$ cat config.mk
export PLATFORM = asap7
export DESIGN_NAME = regfile_wb_scheduler
export DESIGN_NICKNAME = d
export VERILOG_FILES = /design/src/rtl/regfile_pkg.sv /design/src/rtl/regfile_wb_scheduler_rr_arbiter.sv /design/src/rtl/regfile_wb_scheduler.sv
export SDC_FILE = /design/constraint.sdc
export NUM_CORES = 1
export LEC_CHECK = 0
export BUFFER_PORTS_ARGS = -buffer_cell BUFx2_ASAP7_75t_R
export CAP_MARGIN = 20
export CORE_MARGIN = 1.2
export CORE_UTILIZATION = 50
export CORNER = BC
export DETAILED_ROUTE_END_ITERATION = 10
export PLACE_DENSITY_LB_ADDON = 0.1
export SYNTH_ARGS = -nofsm -noshare
export SYNTH_HDL_FRONTEND = slang
export SYNTH_SLANG_ARGS = --single-unit
$ cat constraint.sdc
# times in ps, capacitances in fF
create_clock -name clock -period 300 [get_ports clock]
set_input_delay 45 -clock clock [delete_from_list [all_inputs] [get_ports clock]]
set_output_delay 45 -clock clock [all_outputs]
set_load 2 [all_outputs]
$ cat src/rtl/regfile_pkg.sv
// Shared definitions for the register-file writeback scheduler.
// Default widths, register count and writeback source encodings.
package regfile_pkg;

    localparam int XLEN     = 32;
    localparam int AW       = 5;
    localparam int NUM_REGS = 32;

    typedef logic [AW-1:0]   reg_addr_t;
    typedef logic [XLEN-1:0] xdata_t;

    typedef enum logic [1:0] {
        WB_ALU    = 2'd0,
        WB_LSU    = 2'd1,
        WB_MULDIV = 2'd2
    } wb_src_e;

endpackage

$ cat src/rtl/regfile_wb_scheduler_rr_arbiter.sv
// Combinational round-robin arbiter.
// The search starts at ptr and wraps. The pointer register itself is owned by the parent.
module rr_arbiter #(
    parameter int N  = 3,
    parameter int PW = (N > 1) ? $clog2(N) : 1
) (
    input  logic [N-1:0]  req,
    input  logic [PW-1:0] ptr,
    output logic [N-1:0]  gnt
);

    localparam logic [N-1:0] ONE_C  = {{(N-1){1'b0}}, 1'b1};
    localparam logic [N-1:0] ZERO_C = {N{1'b0}};

    logic [N-1:0] mask_s;
    logic [N-1:0] masked_s;

    // Prefer the lowest request at or above ptr; otherwise wrap to the lowest request overall.
    always_comb begin
        mask_s   = ~((ONE_C << ptr) - ONE_C);
        masked_s = req & mask_s;
        if (masked_s != ZERO_C) begin
            gnt = masked_s & (~masked_s + ONE_C);
        end else begin
            gnt = req & (~req + ONE_C);
        end
    end

endmodule

$ cat src/rtl/regfile_wb_scheduler.sv
// Register-file writeback scheduler.
// Shares the single regfile write port between NUM_REQ writeback sources with round-robin.
// Tracks in-flight destinations in a 32-entry scoreboard and stalls issue on RAW/WAW hazards.
// Optional feature macro: REGFILE_BYPASS_EN (forward the write being committed to the issue
// stage, so that a bypassed source operand does not stall).
module regfile_wb_scheduler #(
    parameter int NUM_REQ = 3,
    parameter int XLEN    = 32,
    parameter int AW      = 5
) (
    input  logic                    clock,
    input  logic                    reset,
    input  logic [NUM_REQ-1:0]      wb_valid,
    input  logic [NUM_REQ*AW-1:0]   wb_rd,
    input  logic [NUM_REQ*XLEN-1:0] wb_data,
    output logic [NUM_REQ-1:0]      wb_ready,
    input  logic                    issue_valid,
    input  logic [AW-1:0]           issue_rs1,
    input  logic [AW-1:0]           issue_rs2,
    input  logic [AW-1:0]           issue_rd,
    output logic                    issue_stall,
    output logic [AW-1:0]           rd,
    output logic [XLEN-1:0]         regWriteData,
    output logic                    reg_WE_L,
    output logic                    byp1_valid,
    output logic                    byp2_valid
);

    import regfile_pkg::*;

    localparam int PW   = (NUM_REQ > 1) ? $clog2(NUM_REQ) : 1;
    localparam int NREG = NUM_REGS;

    localparam logic [NREG-1:0] REG_ONE_C  = {{(NREG-1){1'b0}}, 1'b1};
    localparam logic [NREG-1:0] REG_ZERO_C = {NREG{1'b0}};
    localparam logic [AW-1:0]   AW_ZERO_C  = {AW{1'b0}};

    logic [PW-1:0]      rr_ptr_r;
    logic [NREG-1:0]    pending_r;
    logic [AW-1:0]      rd_r;
    logic [XLEN-1:0]    data_r;
    logic               we_l_r;

    logic [NUM_REQ-1:0] gnt_s;
    logic [NUM_REQ-1:0] ready_s;
    logic               xfer_s;
    logic [PW-1:0]      gidx_s;
    logic [PW-1:0]      ptr_next_s;
    logic [AW-1:0]      sel_rd_s;
    logic [XLEN-1:0]    sel_data_s;
    logic               byp1_s;
    logic               byp2_s;
    logic               haz1_s;
    logic               haz2_s;
    logic               stall_s;
    logic               issue_fire_s;
    logic [NREG-1:0]    set_vec_s;
    logic [NREG-1:0]    clr_vec_s;

    rr_arbiter #(
        .N  (NUM_REQ),
        .PW (PW)
    ) u_arb (
        .req (wb_valid),
        .ptr (rr_ptr_r),
        .gnt (gnt_s)
    );

    // No grant is offered while the block is held in reset.
    always_comb begin
        if (reset) begin
            ready_s = {NUM_REQ{1'b0}};
        end else begin
            ready_s = gnt_s;
        end
        xfer_s = |ready_s;
    end

    // Encode the one-hot grant and mux out the winning requester's rd/data.
    always_comb begin
        gidx_s     = {PW{1'b0}};
        sel_rd_s   = {AW{1'b0}};
        sel_data_s = {XLEN{1'b0}};
        for (int i = 0; i < NUM_REQ; i++) begin
            gidx_s     = gidx_s | (gnt_s[i] ? PW'(i) : {PW{1'b0}});
            sel_rd_s   = sel_rd_s | (wb_rd[i*AW +: AW] & {AW{gnt_s[i]}});
            sel_data_s = sel_data_s | (wb_data[i*XLEN +: XLEN] & {XLEN{gnt_s[i]}});
        end
        if (gidx_s == PW'(NUM_REQ - 1)) begin
            ptr_next_s = {PW{1'b0}};
        end else begin
            ptr_next_s = gidx_s + {{(PW-1){1'b0}}, 1'b1};
        end
    end

    // Round-robin pointer moves past the requester that just transferred.
    always_ff @(posedge clock) begin
        if (reset) begin
            rr_ptr_r <= {PW{1'b0}};
        end else if (xfer_s) begin
            rr_ptr_r <= ptr_next_s;
        end else begin
            rr_ptr_r <= rr_ptr_r;
        end
    end

    // Write stage: one cycle after the handshake the regfile sees an active-low write.
    always_ff @(posedge clock) begin
        if (reset) begin
            rd_r   <= {AW{1'b0}};
            data_r <= {XLEN{1'b0}};
            we_l_r <= 1'b1;
        end else if (xfer_s) begin
            rd_r   <= sel_rd_s;
            data_r <= sel_data_s;
            we_l_r <= 1'b0;
        end else begin
            rd_r   <= rd_r;
            data_r <= data_r;
            we_l_r <= 1'b1;
        end
    end

`ifdef REGFILE_BYPASS_EN
    // Forward the committing write to a matching non-zero source operand.
    always_comb begin
        byp1_s = !we_l_r && (rd_r != AW_ZERO_C) && (rd_r == issue_rs1);
        byp2_s = !we_l_r && (rd_r != AW_ZERO_C) && (rd_r == issue_rs2);
    end
`else
    // No forwarding path: sources wait until their pending bit has cleared.
    always_comb begin
        byp1_s = 1'b0;
        byp2_s = 1'b0;
    end
`endif

    // Hazard detection: RAW on either source (unless bypassed) and WAW on the destination.
    always_comb begin
        haz1_s       = pending_r[issue_rs1] && !byp1_s;
        haz2_s       = pending_r[issue_rs2] && !byp2_s;
        stall_s      = issue_valid && (haz1_s || haz2_s || pending_r[issue_rd]);
        issue_fire_s = issue_valid && !stall_s && (issue_rd != AW_ZERO_C);
    end

    // Scoreboard set/clear vectors; the clear follows the regfile capture edge.
    always_comb begin
        if (issue_fire_s) begin
            set_vec_s = REG_ONE_C << issue_rd;
        end else begin
            set_vec_s = REG_ZERO_C;
        end
        if (!we_l_r) begin
            clr_vec_s = REG_ONE_C << rd_r;
        end else begin
            clr_vec_s = REG_ZERO_C;
        end
    end

    // Scoreboard update: set beats clear, and x0 is never tracked.
    always_ff @(posedge clock) begin
        if (reset) begin
            pending_r <= REG_ZERO_C;
        end else begin
            pending_r <= ((pending_r & ~clr_vec_s) | set_vec_s) & ~REG_ONE_C;
        end
    end

    assign wb_ready     = ready_s;
    assign issue_stall  = stall_s;
    assign rd           = rd_r;
    assign regWriteData = data_r;
    assign reg_WE_L     = we_l_r;
    assign byp1_valid   = byp1_s;
    assign byp2_valid   = byp2_s;

endmodule
==> flow_metrics.tcl <==
set metrics [dict create \
    clk_pin_slew_ps 17 \
    yosysUniqueCellTypes 34 \
    htree_levels 3 \
    startpoint_type "register" \
    wl_m2_microns 647 \
    gp_congestion 0.605 \
    cp_cell_sequence "INVx1 -> OR3x1 -> OA211x2 -> AND2x2 -> BUFx2" \
    wl_per_cell_microns 2.37 \
    power_density_nw_per_um2 12100 \
    p_clk_frac 0.360 \
    cts_resized 0 \
    critPathTopFamily "compound AO/OA/AOI/OAI gates" \
    drtIter0Drc 236 \
    yosysSeqAreaShare 0.291 \
    worst_pin_slew_ps 122 \
    dp.cells 794 \
    die_h_microns 14.3 \
    status "completed" \
    maxSlewViolCount 0 \
    rsz0062_at_grt "false" \
    final_cells 810 \
    max_stage_delay_ps 57 \
    ios 176 \
    synthArstFlopShare 0 \
    portBuffers 173 \
    wl_m4_microns 273 \
    pwr-share-seq 0.381 \
    cts_buffers 9 \
    crit_path_top_delay_cell "OA211x2" \
    relSlewSlack 0.619 \
    grt_pass1_vias 6005 \
    placed_cell_area_sq_um 82.9 \
    fp-row-count 43 \
    hold_viol 0 \
    yosys-top-cells-area "DFFHQNx1 (29%), OA211x2 (12%), NAND2x1 (9.8%)" \
    start_util 0.516 \
    nFillCells 718 \
    syn2layout_area_growth_pct 20.3 \
    cts_root_buf "BUFx4" \
    drtPass1Iterations 4 \
    ys_ff_latch 71 \
    dp_hpwl_mm 1.52 \
    dieArea_sq_um 205 \
    pwr-share-comb 0.259 \
    hold_class "primary input to register" \
    grt_usage 0.111 \
    p_int_uw 752 \
    tns_ps 0 \
    cts_max_path_buffers 2 \
    finalCritPeriodShare 0.948 \
    final_net_count 851 \
    die_w_microns 14.3 \
    setup_violations 0 \
    syn_avg_cell_area_sq_um 0.123 \
    viasPerCell 7.66 \
    core_area_sq_um 138 \
    cts_tree "built" \
    crit_type "register to output pin" \
    diodes 0 \
    clock_sinks 71 \
    cap_viol_max_count 0 \
    synth_area_leader_cell "DFFHQNx1" \
    post-route-min-period_ps 284 \
    switching_share 0.271 \
    crit_required_ps 255 \
    leakagePower_uw 0.0507 \
    m3_length_microns 886 \
    synth_top_area_frac 0.291 \
    synth_ff_type "DFFHQNx1" \
    arrival_ps 239 \
    grt_max_degree 77 \
    critPathBufInv 2 \
    cp_max_fo 39 \
    yosys_warnings 1 \
    ant_nets 0 \
    syn_inst 577 \
    ir_drop_uv 4650 \
    ctsHoldBuffers 0 \
    fmax_mhz 3520 \
    crit_path_end_kind "output pin" \
    cts_setup_buffers 0 \
    grt_first_pass_wirelength_mm 2.99 \
    power.net_switching_uw 280 \
    stdcell_area_sq_um 85.6 \
    skew_ps 2.54 \
    totalWireLength_mm 1.92 \
    vias 6207 \
    insertion_delay_ps 47 \
    drive_above_1_share 0.518 \
    syn-cell-area_sq_um 71.2 \
    grt_overflow 0 \
    drc_errors 0 \
]
power groups by stage:
stage / Clock, uW / Combinational, uW / Sequential [uW]
after global placement: 0 / 264 / 406
after detailed placement: 0 / 266 / 406
after floorplan: 0 / 199 / 405
after CTS: 373 / 267 / 394
after global routing: 384 / 279 / 394
final: 372 / 268 / 394
cell usage after synthesis (2+ instances only):
master,instances
NOR2x1,8
OA211x2,76
AOI211x1,15
DFFHQNx1,71
OA21x2,2
AO21x2,9
AO21x1,14
AO221x1,4
AO32x2,17
NAND2x1,80
AND2x2,21
BUFx6f,5
OR4x1,2
AND3x1,37
OAI21x1,2
OA33x2,3
BUFx3,3
BUFx2,45
OR3x1,8
AOI221x1,2
INVx1,82
OA31x2,4
AO222x2,37
AOI21x1,19
AO31x2,2
cell usage in the layout, fill, tap and decap left out, drive strengths merged, types with 19 or more instances in the layout:
| cell type | synthesis | routed |
|---|---|---|
| BUF | 55 | 200 |
| AO222 | 37 | 37 |
| NAND2 | 80 | 80 |
| AND3 | 37 | 37 |
| AND2 | 21 | 21 |
| INV | 82 | 83 |
| OA211 | 76 | 76 |
| AO21 | 23 | 23 |
| AOI21 | 19 | 19 |
| DFFHQN | 71 | 71 |
routing by layer:
| metal | part of all wire | vias up | track usage |
|---|---|---|---|
| M7 | 0 | - | 0 |
| M6 | 0 | 0 | 0 |
| M5 | 0.060 | 0 | 0.0457 |
| M4 | 0.14 | 120 | 0.0644 |
| M3 | 0.46 | 490 | 0.215 |
| M2 | 0.34 | 3189 | 0.221 |
| M1 | - | 2408 | - |
final timing paths:
kind	start	endpoint	slack, ps	cells after the start
worst max-delay path	rr_ptr_r[1]$_SDFFE_PP0P_	wb_ready[0]	16	5
worst min-delay path	wb_data[48]	regWriteData[16]$_SDFFE_PP0P_	33	3
worst max register to register	pending_r[11]$_SDFF_PP0_	pending_r[13]$_SDFF_PP0_	53	8
worst min register to register	pending_r[14]$_SDFF_PP0_	pending_r[14]$_SDFF_PP0_	48	2
layout make-up:
| type | count | area [sq um] | area share |
|---|---|---|---|
| tie | 2 | 0.0875 | 0.00102 |
| sequential | 71 | 20.7 | 0.242 |
| inverter | 82 | 3.59 | 0.0419 |
| clock inverter | 1 | 0.0729 | 0.000852 |
| multi-input combinational | 368 | 42.2 | 0.493 |
| tap | 86 | 2.51 | 0.0293 |
| timing repair buffer | 185 | 13.8 | 0.162 |
| clock buffer | 15 | 2.61 | 0.0305 |
cell families after synthesis:
| group | Yosys count | synth area share |
|---|---|---|
| flip-flops | 71 | 0.291 |
| AND/OR/NAND/NOR | 159 | 0.197 |
| other | 1 | 0.000615 |
| buffers and inverters | 137 | 0.116 |
| AO/OA/AOI/OAI | 209 | 0.396 |
state kept, by name, summed over array words and instances, names as in the netlist:
register      cells
rd                5
rr_ptr_r          2
regWriteData     32
pending_r        31
reg_WE_L          1
worst reg2reg max path, stage by stage (launching register included):
cell	delay (ps)
DFFHQNx1	56
NAND2x1	11
OA211x2	26
OA33x2	29
AO221x1	24
AOI22x1	14
AND4x2	28
BUFx6f	21
AO32x2	31
through the flow:
stage	utilization	setup WS, ps	hold slack [ps]	total power, uW
floorplan	-	46.2	47.4	604
global placement	0.601	17.3	48.1	670
detailed placement	0.601	16.0	48.4	672
CTS	0.621	15.3	32.1	1030
global route	0.621	5.70	30.7	1060
finish	0.621	15.5	32.7	1030
(Power assumes the default switching activity.)
